`config.mk`:
```
export PLATFORM = asap7
export DESIGN_NAME = linebuf_frame_ctrl_flat
export DESIGN_NICKNAME = d
export VERILOG_FILES = /design/src/rtl/dehaze_pkg.sv /design/src/rtl/linebuf_frame_ctrl_if.sv /design/src/rtl/frame_pos_counter.sv /design/src/rtl/linebuf_frame_ctrl.sv /design/src/flat_wrapper.sv
export SDC_FILE = /design/constraint.sdc
export NUM_CORES = 1
export LEC_CHECK = 0
export BUFFER_PORTS_ARGS = -buffer_cell BUFx2_ASAP7_75t_R
export CORE_UTILIZATION = 56
export CORNER = BC
export CTS_CLUSTER_SIZE = 24
export DETAILED_ROUTE_END_ITERATION = 10
export PLACE_DENSITY = 0.92
export SYNTH_ARGS = -nofsm -noshare
export SYNTH_HDL_FRONTEND = slang
export SYNTH_SLANG_ARGS = --single-unit
```
`constraint.sdc`:
```
# times in ps, capacitances in fF
create_clock -name r_clk -period 370 [get_ports r_clk]
set_input_delay 37 -clock r_clk [delete_from_list [all_inputs] [get_ports r_clk]]
set_output_delay 37 -clock r_clk [all_outputs]
set_load 1 [all_outputs]
```
`src/rtl/dehaze_pkg.sv`:
```
// Shared types and defaults for the dehaze pixel pipeline.
package dehaze_pkg;

  localparam int unsigned IMG_W_DEF = 512;
  localparam int unsigned IMG_H_DEF = 512;
  localparam int unsigned PIX_W     = 24;
  localparam int unsigned WIN_CNT_W = 20;

  typedef enum logic [2:0] {
    ST_IDLE,
    ST_PRIME,
    ST_STREAM,
    ST_DRAIN,
    ST_DONE
  } frame_state_t;

endpackage

```
`src/rtl/linebuf_frame_ctrl_if.sv`:
```
// Pixel ingress and window-generator egress signals of the frame sequencer.
interface linebuf_frame_ctrl_if;
  import dehaze_pkg::*;

  logic             s_valid;
  logic             s_ready;
  logic [PIX_W-1:0] s_data;
  logic             m_ready;
  logic             bank_rst;
  logic [PIX_W-1:0] bank_pixel;
  logic             bank_valid;

  modport master (
    input  s_valid, s_data, m_ready,
    output s_ready, bank_rst, bank_pixel, bank_valid
  );

  modport slave (
    output s_valid, s_data, m_ready,
    input  s_ready, bank_rst, bank_pixel, bank_valid
  );

endinterface

```
`src/rtl/frame_pos_counter.sv`:
```
// Raster position tracker: column/row of the last advanced pixel plus a
// pixel count that saturates on the final pixel of the frame.
module frame_pos_counter #(
  parameter int unsigned IMG_W = 512,
  parameter int unsigned IMG_H = 512,
  localparam int unsigned CW  = $clog2(IMG_W),
  localparam int unsigned RW  = $clog2(IMG_H),
  localparam int unsigned PCW = $clog2(IMG_W * IMG_H)
) (
  input  logic           clk,
  input  logic           rst,
  input  logic           i_clr,
  input  logic           i_adv,
  output logic [CW-1:0]  o_col,
  output logic [RW-1:0]  o_row,
  output logic [PCW-1:0] o_pix_cnt
);

  localparam logic [CW-1:0]  COL_LAST = CW'(IMG_W - 1);
  localparam logic [RW-1:0]  ROW_LAST = RW'(IMG_H - 1);
  localparam logic [PCW-1:0] PIX_LAST = PCW'(IMG_W * IMG_H - 1);

  logic [CW-1:0]  r_col;
  logic [RW-1:0]  r_row;
  logic [PCW-1:0] r_pix_cnt;

  always_ff @(posedge clk or posedge rst) begin
    if (rst) begin
      r_col     <= '0;
      r_row     <= '0;
      r_pix_cnt <= '0;
    end else if (i_clr) begin
      r_col     <= '0;
      r_row     <= '0;
      r_pix_cnt <= '0;
    end else if (i_adv) begin
      if (r_pix_cnt != PIX_LAST) r_pix_cnt <= r_pix_cnt + PCW'(1);
      // The first pixel lands on (0,0); later pixels step from the previous one.
      if (r_pix_cnt != '0) begin
        if (r_col == COL_LAST) begin
          r_col <= '0;
          r_row <= (r_row == ROW_LAST) ? '0 : r_row + RW'(1);
        end else begin
          r_col <= r_col + CW'(1);
        end
      end
    end
  end

  assign o_col     = r_col;
  assign o_row     = r_row;
  assign o_pix_cnt = r_pix_cnt;

endmodule

```
`src/rtl/linebuf_frame_ctrl.sv`:
```
// Frame sequencer for the 3x3 line-buffer window generator: primes, streams
// and zero-drains one frame, then raises a sticky done interrupt.
module linebuf_frame_ctrl
  import dehaze_pkg::*;
#(
  parameter int unsigned IMG_W      = IMG_W_DEF,
  parameter int unsigned IMG_H      = IMG_H_DEF,
  parameter int unsigned PRIME_ROWS = 3,
  parameter int unsigned DRAIN_ROWS = 2
) (
  input  logic                     r_clk,
  input  logic                     r_rst,
  input  logic                     start,
  output logic                     busy,
  output logic                     irq,
  input  logic                     irq_clr,
  linebuf_frame_ctrl_if.master     bus,
  output logic [$clog2(IMG_H)-1:0] row_idx,
  output logic [$clog2(IMG_W)-1:0] col_idx,
  output logic [WIN_CNT_W-1:0]     win_count
);

  localparam int unsigned PCW = $clog2(IMG_W * IMG_H);
  localparam int unsigned DCW = $clog2(DRAIN_ROWS * IMG_W + 1);
  localparam logic [PCW-1:0] PRIME_LAST = PCW'(PRIME_ROWS * IMG_W - 1);
  localparam logic [PCW-1:0] PIX_LAST   = PCW'(IMG_W * IMG_H - 1);
  localparam logic [DCW-1:0] DRAIN_LAST = DCW'(DRAIN_ROWS * IMG_W - 1);

  frame_state_t         r_state;
  frame_state_t         w_state_nxt;
  logic                 w_s_ready;
  logic                 w_start_go;
  logic                 w_win_inc;
  logic                 w_drain_beat;
  logic                 w_irq_set;
  logic                 w_accept;
  logic [PCW-1:0]       w_pix_cnt;
  logic [DCW-1:0]       r_drain_cnt;
  logic                 r_bank_rst;
  logic                 r_bank_valid;
  logic [PIX_W-1:0]     r_bank_pixel;
  logic                 r_irq;
  logic [WIN_CNT_W-1:0] r_win_count;

  frame_pos_counter #(
    .IMG_W (IMG_W),
    .IMG_H (IMG_H)
  ) u_pos (
    .clk       (r_clk),
    .rst       (r_rst),
    .i_clr     (w_start_go),
    .i_adv     (w_accept),
    .o_col     (col_idx),
    .o_row     (row_idx),
    .o_pix_cnt (w_pix_cnt)
  );

  always_ff @(posedge r_clk or posedge r_rst) begin
    if (r_rst) r_state <= ST_IDLE;
    else       r_state <= w_state_nxt;
  end

  always_comb begin
    w_state_nxt = r_state;
    unique case (r_state)
      ST_IDLE:   if (start) w_state_nxt = ST_PRIME;
      ST_PRIME:  if (w_accept && w_pix_cnt == PRIME_LAST) w_state_nxt = ST_STREAM;
      ST_STREAM: if (w_accept && w_pix_cnt == PIX_LAST) w_state_nxt = ST_DRAIN;
      ST_DRAIN:  if (w_drain_beat && r_drain_cnt == DRAIN_LAST) w_state_nxt = ST_DONE;
      ST_DONE:   w_state_nxt = ST_IDLE;
      default:   w_state_nxt = ST_IDLE;
    endcase
  end

  always_comb begin
    busy         = 1'b1;
    w_s_ready    = 1'b0;
    w_start_go   = 1'b0;
    w_win_inc    = 1'b0;
    w_drain_beat = 1'b0;
    w_irq_set    = 1'b0;
    unique case (r_state)
      ST_IDLE: begin
        busy       = 1'b0;
        w_start_go = start;
      end
      ST_PRIME:  w_s_ready = 1'b1;
      ST_STREAM: begin
        w_s_ready = bus.m_ready;
        w_win_inc = bus.m_ready & bus.s_valid;
      end
      ST_DRAIN: begin
        w_drain_beat = bus.m_ready;
        w_win_inc    = bus.m_ready;
      end
      ST_DONE:   w_irq_set = 1'b1;
      default:   busy = 1'b0;
    endcase
  end

  assign w_accept = bus.s_valid & w_s_ready;

  always_ff @(posedge r_clk or posedge r_rst) begin
    if (r_rst) begin
      r_bank_rst   <= 1'b0;
      r_bank_valid <= 1'b0;
      r_bank_pixel <= '0;
      r_drain_cnt  <= '0;
      r_win_count  <= '0;
      r_irq        <= 1'b0;
    end else begin
      r_bank_rst   <= w_start_go;
      r_bank_valid <= w_accept | w_drain_beat;
      if (w_accept)          r_bank_pixel <= bus.s_data;
      else if (w_drain_beat) r_bank_pixel <= '0;
      if (w_start_go) begin
        r_drain_cnt <= '0;
        r_win_count <= '0;
      end else begin
        if (w_drain_beat) r_drain_cnt <= r_drain_cnt + DCW'(1);
        if (w_win_inc)    r_win_count <= r_win_count + WIN_CNT_W'(1);
      end
      // A DONE-cycle set outranks a simultaneous clear.
      if (w_irq_set)    r_irq <= 1'b1;
      else if (irq_clr) r_irq <= 1'b0;
    end
  end

  assign bus.s_ready    = w_s_ready;
  assign bus.bank_rst   = r_bank_rst;
  assign bus.bank_valid = r_bank_valid;
  assign bus.bank_pixel = r_bank_pixel;
  assign irq            = r_irq;
  assign win_count      = r_win_count;

endmodule

```
`src/flat_wrapper.sv`:
```
// flat-port wrapper written by rule: the top's interface ports become plain ports
module linebuf_frame_ctrl_flat import dehaze_pkg::*;
#(
  parameter int unsigned IMG_W      = IMG_W_DEF,
  parameter int unsigned IMG_H      = IMG_H_DEF,
  parameter int unsigned PRIME_ROWS = 3,
  parameter int unsigned DRAIN_ROWS = 2
)
  (r_clk, r_rst, start, busy, irq, irq_clr, row_idx, col_idx, win_count, bus_s_valid, bus_s_data, bus_m_ready, bus_s_ready, bus_bank_rst, bus_bank_pixel, bus_bank_valid);
  linebuf_frame_ctrl_if bus_i ();
  input  logic r_clk;
  input  logic r_rst;
  input  logic start;
  output logic busy;
  output logic irq;
  input  logic irq_clr;
  output logic [$clog2(IMG_H)-1:0] row_idx;
  output logic [$clog2(IMG_W)-1:0] col_idx;
  output logic [WIN_CNT_W-1:0] win_count;
  input wire logic [$bits(bus_i.s_valid)-1:0] bus_s_valid;
  input wire logic [$bits(bus_i.s_data)-1:0] bus_s_data;
  input wire logic [$bits(bus_i.m_ready)-1:0] bus_m_ready;
  output wire logic [$bits(bus_i.s_ready)-1:0] bus_s_ready;
  output wire logic [$bits(bus_i.bank_rst)-1:0] bus_bank_rst;
  output wire logic [$bits(bus_i.bank_pixel)-1:0] bus_bank_pixel;
  output wire logic [$bits(bus_i.bank_valid)-1:0] bus_bank_valid;
  assign bus_i.s_valid = bus_s_valid;
  assign bus_i.s_data = bus_s_data;
  assign bus_i.m_ready = bus_m_ready;
  assign bus_s_ready = bus_i.s_ready;
  assign bus_bank_rst = bus_i.bank_rst;
  assign bus_bank_pixel = bus_i.bank_pixel;
  assign bus_bank_valid = bus_i.bank_valid;
  linebuf_frame_ctrl #(.IMG_W(IMG_W), .IMG_H(IMG_H), .PRIME_ROWS(PRIME_ROWS), .DRAIN_ROWS(DRAIN_ROWS)) u_core (.r_clk(r_clk), .r_rst(r_rst), .start(start), .busy(busy), .irq(irq), .irq_clr(irq_clr), .bus(bus_i), .row_idx(row_idx), .col_idx(col_idx), .win_count(win_count));
endmodule
```
After elaboration in Yosys (flattened, before gate mapping) --
Cells that the tools add are included.
Cells by class: $add $sub $neg 5, equality and inequality tests 14, multiplexer cells 31, bitwise operators 3, reductions and logical operators 18
Operators by type and width (count):
- 9-bit 2-to-1 mux | 9
- 18-bit 2-to-1 mux | 3
- 24-bit 2-to-1 mux | 2
- 20-bit 2-to-1 mux | 2
- 11-bit 2-to-1 mux | 2
- 20-bit by 1-bit adder with 20-bit output (second input constant) | 1
- 18-bit by 1-bit adder with 18-bit output (second input constant) | 1
- 9-bit by 1-bit adder with 9-bit output (second input constant) | 2
- 18-bit by 11-bit == test with 1-bit output (second input constant) | 1
- 18-bit == test (second input constant) | 1
- 9-bit == test (second input constant) | 2
- 18-bit != test (second input constant) | 1
- 18-bit nonzero test | 1
- 2-bit nonzero test | 8
- 3-bit 2-to-1 mux | 4
- 3-bit one-hot mux with 4 select lines | 1
- 11-bit by 1-bit adder with 11-bit output (second input constant) | 1
- 11-bit by 10-bit == test with 1-bit output (second input constant) | 1
- 3-bit by 2-bit == test with 1-bit output (second input constant) | 2
- 1-bit 2-to-1 mux | 6
- 2-bit by 1-bit != test with 1-bit output (second input constant) | 3
- 1-bit one-hot mux with 2 select lines | 2
- 2-bit AND reduction | 2
- 4-bit AND reduction | 1
- other kinds (9) | 12
Storage, ports and cells: register bits 97, output and inout port bits 67, logic and storage cells 81

Longest topological paths before layout --
Gate-level depths: netlist of run 1.
depth after elaboration 6, mapped depth 8

By module --
A second synthesis of run 1 with hierarchy kept.
Unflattened totals: cells, all modules 604, area total of the unflattened synthesis 82.479 sq um
By module, submodules not included:
- linebuf_frame_ctrl | times used 1, cells each 332, area an instance 47.123 sq um
- frame_pos_counter | times used 1, cells each 272, area an instance 35.356 sq um

Worst setup path before layout of run 1 --
No wires, ideal clock.
path kind register -> register, start register u_core.u_pos.r_pix_cnt[10] (netlist: u_core.u_pos.o_pix_cnt[10]), end register u_core.u_pos.r_pix_cnt[13] (netlist: u_core.u_pos.o_pix_cnt[13]), setup time 14.6 ps, arrival 228.3 ps, data required time 355.5 ps, path slack 127.1 ps, stages on the path, launching flop included 7, clock period less this slack 242.9 ps, cell sequence DFFASRHQNx1 -> OR4x1 -> OR5x2 -> NOR3x2 -> OR5x1 -> XOR2x2 -> AND2x4
Between the ends: cells in the longest elaborated chain, start to end 4, elaborated cells on any way between the ends 7, those cells by class 1 x add/sub; 1 x eq/ne; 3 x mux; 2 x reduce/logical
Ends and longest elaborated chain:
- start: declaration | RTL line frame_pos_counter.sv:25 | logic [PCW-1:0] r_pix_cnt;
- start signal: assignment | RTL line frame_pos_counter.sv:37 | if (r_pix_cnt != PIX_LAST) r_pix_cnt <= r_pix_cnt + PCW'(1);
- 18-bit by 1-bit adder with 18-bit output | RTL line frame_pos_counter.sv:37
- 18-bit 2-to-1 mux | RTL line frame_pos_counter.sv:37
- 18-bit 2-to-1 mux | RTL line frame_pos_counter.sv:36 | end else if (i_adv) begin
- 18-bit 2-to-1 mux | RTL line frame_pos_counter.sv:32 | end else if (i_clr) begin
Several ways; a longest one is shown, not always the timed one. The select of a mux whose other input is x is not followed. A chain may end at the register's enable or synchronous reset.

Worst setup path in the final report of run 1 --
start register u_core.u_pos.r_pix_cnt[8] (netlist: u_core.u_pos.o_pix_cnt[8]), end register u_core.u_pos.r_pix_cnt[8] (netlist: u_core.u_pos.o_pix_cnt[8])
The elaborated chain is that of the path after synthesis.

==> impl_results.md, run 1 <==
- Status: completed
- Max-cap violations: 0
- Final WL: 1440 um
- TritonRoute pass-1 iters: 4
- Post-Syn Area: 72.8 um2
- Vias in the first global route: 5056
- Vias: 5423
- Delay-heaviest family, CP: simple AND/OR/NAND/NOR gates
- CP Class: register to register
- YS warnings: 1
- Fin nets: 736
- DP HPWL: 1040 um
- Slowest CP cell: DFFASRHQNx1
- Pwr per Cell Area: 13200 nW/um2
- Seq/Total Area, Yosys: 50.5%
- Number of buffers added on ports: 96
- Total die area: 180 um2
- Max Fclk: 3.71 GHz
- RR Startpoint: u_core.u_pos.o_pix_cnt[8]
- Endpoints failing setup: 0
- Setup Skew: 3.35 ps
- Global-route wire length before repair: 2330 um
- CTS sink cnt: 97
- Placer Congestion: 0.581
- WP data arrival: 308 ps
- Hold Fails Final Rpt: 0
- Gr usage total: 9.97%
- Core Box Area: 126 um2
- Share of post-route cells with drive strength above 1: 31.6%
- TritonCTS clock tree: built
- #FFs+latches synth: 97
- Endpoint type of the worst setup path: register
- Critical path, cell by cell: OR4x1 > OR5x2 > NOR3x2 > OR3x2 > XOR2x2 > AND2x2
- Hold slack final: 7.50 ps
- TNS Setup: 0 ps
- CP Launch Type: register
- Number of distinct library cells after synthesis: 34
- Reg2reg end: u_core.u_pos.o_pix_cnt[8]
- Most frequent cells in the layout: 123 x BUFx2, 97 x DFFASRHQNx1, 97 x TIEHIx1, 75 x INVx1, 62 x AND3x1
- Post-DRT Antenna Nets: 0
- Min-delay worst type: input pin to asynchronous set/reset pin
- Via-to-Cell Ratio: 6.84
- Chip height: 13.4 um
- R2R Setup Slk: 101 ps
- Diode count: 0
- VDD IR max: 6.01 mV
- Slew Limit Headroom: 50.7%
- Wirelength per Cell: 1.82 um
- Later-pin clock latency in the skew report: 49 ps
- Crit path buf inv count: 0
- Post-synthesis async set-or-reset flop share: 100%
- Tmin final: 269 ps
- Grt total ovfl: 0
- Crit share post-route: 72.8%
- Worst r2r path cells: 6
- Die width: 13.4 um
- Final Max Tran Viols: 0
- RSZ-0062 raised after global routing: false
- Worst slew pin tran: 158 ps
- Crit-path max FO: 12
- Commonest non-fill, non-tap cell in the layout: BUFx2
- Largest net degree at the start of global routing: 98
- Iter 0 DRT Violations: 214
- Max Buffers Root-to-Sink: 2
- Worst path max stage delay: 63 ps
- Root Buffer Master: BUFx4
- Synth Flop Type: DFFASRHQNx1
- Post-CTS Resized: 0
- Cells after synthesis: 495
- Initial core utilization: 58.0%
- Worst Path Required: 409 ps
- Layout overhead on the synthesized area: 21.8%
- Core Rows: 41
- I/O Pins: 97
- Htree depth: 3
- Num CTS Buffers: 9
- Levels on crit path: 6
- Syn Area/Cell: 0.147 um2
- CTS clock-pin slew for the worst setup and hold paths: 21 ps
- Core Util, Final: 70.6%
- # DRC: 0
- LEAKAGE: 41.6 nW
report_power, final:
part | total (mW) | internal (mW) | switching [mW]
Combinational | 0.491 | 0.239 | 0.253
Sequential | 0.451 | 0.386 | 0.0651
Clock | 0.231 | 0.0979 | 0.133
Total | 1.17 | 0.723 | 0.451
metrics by stage:
step	power, mW	std cells	worst slack, ps	instance area (um2)
after CTS	1.17	792	103	88.6
final	1.17	793	101	88.6
after global placement	0.928	751	110	85.0
after floorplan	0.832	591	127	77.0
after detailed placement	0.940	751	104	85.0
after global routing	1.22	793	94.6	88.6
cell families (layout without fill, tap and decap cells):
family,Yosys count,count (layout),share of synthesized area (%)
XOR/XNOR,21,21,4.63
AO/OA/AOI/OAI,85,85,13.1
AND/OR/NAND/NOR,192,192,24.5
buffers and inverters,99,219,7.17
flip-flops,97,97,50.5
other,1,97,0.0601
final cells by class:
class | count | area [um2]
tie | 97 | 4.24
timing repair buffer | 127 | 9.45
clock inverter | 4 | 0.306
clock buffer | 12 | 1.40
tap | 82 | 2.39
sequential | 97 | 36.8
fill | 569 | 36.9
inverter | 76 | 3.34
multi-input combinational | 298 | 30.7
state kept, by name, indices dropped and copies added, names as in the netlist:
register	cells
u_core.bus.bank_pixel	24
u_core.bus.bank_rst	1
u_core.bus.bank_valid	1
u_core.irq	1
u_core.r_drain_cnt	11
u_core.r_state	3
u_core.u_pos.o_col	9
u_core.u_pos.o_pix_cnt	18
u_core.u_pos.o_row	9
u_core.win_count	20
worst max path at each step:
stage	slack (ps)	startpoint	endpoint
after floorplan	127	u_core.u_pos.o_pix_cnt[10]	u_core.u_pos.o_pix_cnt[13]
after global placement	110	u_core.u_pos.o_pix_cnt[8]	u_core.u_pos.o_pix_cnt[8]
after detailed placement	104	u_core.u_pos.o_pix_cnt[8]	u_core.u_pos.o_pix_cnt[8]
after CTS	103	u_core.u_pos.o_pix_cnt[8]	u_core.u_pos.o_pix_cnt[8]
after global routing	95	u_core.r_state[2]	u_core.u_pos.o_pix_cnt[8]
final	101	u_core.u_pos.o_pix_cnt[8]	u_core.u_pos.o_pix_cnt[8]
routing by layer:
layer | vias up | wire length, um | global-route usage (%)
M1 | 1993 | - | -
M2 | 2903 | 445 | 21.0
M3 | 424 | 758 | 20.9
M4 | 103 | 135 | 1.74
M5 | 0 | 100 | 5.47
M6 | 0 | 0 | 0
M7 | - | 0 | 0
cells in the mapped netlist, types with 3 or more instances:
cell         count  area, um2
OR5x1            9       1.05
OAI21x1         28       3.27
AOI21x1          4      0.467
DFFASRHQNx1     97       36.8
AND4x1           8      0.816
AND2x2          23       2.01
OR2x2           17       1.49
BUFx3            5      0.437
AND5x1           3      0.350
AOI211x1         3      0.525
OA211x2         10       1.17
XNOR2x2         16       2.57
AO21x1          33       2.89
OR4x1           15       1.53
BUFx2           16       1.17
INVx1           76       3.32
XOR2x2           5      0.802
OR3x1           25       2.19
AND3x1          62       5.42
NAND2x1         16       1.40
NOR2x1           8      0.700
worst register-to-register path, stage delays in order, from the launching register on:
cell         delay [ps]
DFFASRHQNx1          63
OR4x1                41
OR5x2                52
NOR3x2               22
OR3x2                34
XOR2x2               32
AND2x2               15
timing repair:
action	in CTS	in global routing
hold buffers	25	1
hold endpoints to repair	25	1
setup buffers	0	0
endpoints found under the setup margin	0	0
(Power assumes the default switching activity.)
==> inputs of run 2 (changes only) <==
--- a/config.mk
+++ b/config.mk
@@ -6,11 +6,11 @@
 export NUM_CORES = 1
 export LEC_CHECK = 0
 export BUFFER_PORTS_ARGS = -buffer_cell BUFx2_ASAP7_75t_R
-export CORE_UTILIZATION = 56
+export CORE_UTILIZATION = 52
 export CORNER = BC
 export CTS_CLUSTER_SIZE = 24
 export DETAILED_ROUTE_END_ITERATION = 10
-export PLACE_DENSITY = 0.92
+export PLACE_DENSITY = 0.9
 export SYNTH_ARGS = -nofsm -noshare
 export SYNTH_HDL_FRONTEND = slang
 export SYNTH_SLANG_ARGS = --single-unit
==> constraint.sdc (replaced) <==
# times in ps, capacitances in fF
create_clock -name r_clk -period 230 [get_ports r_clk]
set_input_delay 23 -clock r_clk [delete_from_list [all_inputs] [get_ports r_clk]]
set_output_delay 23 -clock r_clk [all_outputs]
set_load 1 [all_outputs]
==> run 2 against run 1 <==
  * The flow now finishes with violations (negative setup slack)
  * Sequential cell count unchanged
  * Die area increased by 6.5%
  * Non-clock buffer count grew 78
  * Utilization is 0.35 points lower
  * Setup slack got worse by 100 ps
  * Largest cell class unchanged
==> impl_results.md, run 2 (same netlist as run 1, synthesis figures left out) <==
- CP Launch Point: u_core.r_state[0]
- Largest register FFs: 24
- Number of buffers added on ports: 96
- Int Pwr: 1.32 mW
- Flop pwr share: 33.3%
- Core Rows: 43
- I/O Pins: 97
- Core Util, Final: 70.3%
- Clock power frac: 20.3%
- Diode count: 0
- Endpoint type of the worst setup path: register
- R2R Setup Slk: -0.6 ps
- Max Fclk: 4.34 GHz
- Num CTS Buffers: 9
- Crit-path max FO: 8
- Setup Skew: 4.00 ps
- Vias: 6024
- Wirelength per Cell: 1.95 um
- RSZ-0062 raised after global routing: true
- Status: complete, but fails checks
- Psw: 771 uW
- Fin nets: 814
- Chip height: 13.8 um
- Post-DRT Antenna Nets: 0
- Worst path max stage delay: 58 ps
- Initial core utilization: 53.3%
- Die width: 13.8 um
- CTS sink cnt: 97
- TritonCTS clock tree: built
- Critical path, cell by cell: NAND2x1 > OR3x1 > AO21x2 > BUFx3 > OR4x1 > XOR2x2 > AND2x2
- WP data arrival: 266 ps
- Hold Fails Final Rpt: 0
- Failing checks: negative setup slack
- Largest net degree at the start of global routing: 51
- Tmin final: 231 ps
- Most frequent cells in the layout: 149 x BUFx2, 97 x DFFASRHQNx1, 97 x TIEHIx1, 75 x INVx1, 62 x AND3x1
- Switching Share: 36.9%
- Gr usage total: 10.8%
- Final Max Tran Viols: 0
- Pre-CTS setup slack: 3.93 ps
- Pwr per Cell Area: 21800 nW/um2
- Crit share post-route: 100%
- CP Launch Type: register
- LEAKAGE: 50.1 nW
- VDD IR max: 10.2 mV
- Worst r2r path cells: 7
- Total die area: 191 um2
- Reg2reg end: u_core.u_pos.o_pix_cnt[5]
- Iter 0 DRT Violations: 160
- Tot Pwr: 2.09 mW
- Placer Congestion: 0.585
- Endpoints failing setup: 1
- Final WL: 1710 um
- Core Box Area: 137 um2
- RR Startpoint: u_core.r_state[0]
- Via-to-Cell Ratio: 6.88
- Vias in the first global route: 5631
- Commonest non-fill, non-tap cell in the layout: BUFx2
- Slew Limit Headroom: 77.1%
- # DRC: 0
- Max-cap violations: 0
- Later-pin clock latency in the skew report: 50 ps
- DP HPWL: 1110 um
- Global-route wire length before repair: 2710 um
- CP Class: register to register
- CTS clock-pin slew for the worst setup and hold paths: 21 ps
- Grt total ovfl: 0
- TritonRoute pass-1 iters: 4
- Final worst slack: -0.638 ps
- Layout overhead on the synthesized area: 32.0%
- Slowest CP cell: DFFASRHQNx1
- Worst slew pin tran: 73.4 ps
- Worst Path Required: 265 ps
- Root Buffer Master: BUFx4
- Crit path capture: u_core.u_pos.o_pix_cnt[5]
- Min-delay worst type: input pin to asynchronous set/reset pin
- Share of post-route cells with drive strength above 1: 38.9%
- Part of the power in combinational logic: 46.4%
- Max Buffers Root-to-Sink: 2
- Htree depth: 3
run 2: cell count changes in the layout (fill, tap and decap cells not counted), moves of 2 or more:
cell / before / now
BUFx6f: 2 / 6
BUFx12: 1 / 3
BUFx3: 3 / 51
INVx3: 3 / 1
BUFx2: 123 / 149
run 2: layout make-up:
cell class                      instances  area [um2]
Fill cell                             563        40.6
Sequential cell                        97        36.8
Multi-Input combinational cell        298        31.0
Timing Repair Buffer                  205        16.1
Tie cell                               97        4.24
Inverter                               76        3.34
Tap cell                               86        2.51
Clock buffer                           14        1.87
Clock inverter                          2       0.175
run 2: how the worst min path moves through the flow:
stage	endpoint	slack (ps)	depth (start not counted)
2_1_floorplan	u_core.irq	17	1
3_3_place_gp	u_core.irq	30	2
3_5_place_dp	u_core.irq	29	2
4_1_cts	u_core.r_drain_cnt[3]	6	4
5_1_grt	u_core.r_drain_cnt[3]	3	4
6_report	u_core.r_drain_cnt[3]	4	4
run 2: routing by layer:
| metal | routed length, um | vias to the layer above | track usage (%) |
|---|---|---|---|
| M2 | 490 | 3197 | 21.9 |
| M7 | 0 | - | 0 |
| M1 | - | 2149 | - |
| M3 | 927 | 545 | 23.3 |
| M4 | 182 | 129 | 2.19 |
| M5 | 108 | 4 | 5.40 |
| M6 | 0 | 0 | 0 |
run 2: critical path, delay by kind of cell, from the launching register on:
kind                      cells  cell delay (ps)
DFF                           1               58
AOI/OAI and AO/OA             1               24
and+or+nand+nor               4               86
buffers and inverters         1               19
xor gates and xnor gates      1               26
run 2: stage by stage:
| stage | instances | TNS [ps] | area [um2] | hold WS, ps |
|---|---|---|---|---|
| 6_report | 875 | -0.638 | 96.0 | 4.18 |
| 2_1_floorplan | 591 | -8.59 | 77.0 | 17.1 |
| 4_1_cts | 866 | 0 | 95.0 | 5.70 |
| 5_1_grt | 875 | -6.08 | 96.0 | 2.65 |
| 3_3_place_gp | 795 | 0 | 88.8 | 29.5 |
| 3_5_place_dp | 795 | 0 | 88.8 | 29.4 |
run 2: power groups by stage:
stage	clock network, mW	logic (mW)	registers (mW)
finish	0.424	0.970	0.695
global route	0.446	1.01	0.700
CTS	0.427	0.925	0.691
detailed placement	0	0.879	0.708
global placement	0	0.866	0.705
floorplan	0	0.633	0.706
run 2: repair_timing:
action | in CTS | in global routing
resized for setup | 0 | 4
hold endpoints to repair | 122 | 0
pin swaps | 1 | 8
hold buffers | 52 | 0
setup buffers | 3 | 9
setup endpoints to repair | 2 | 35
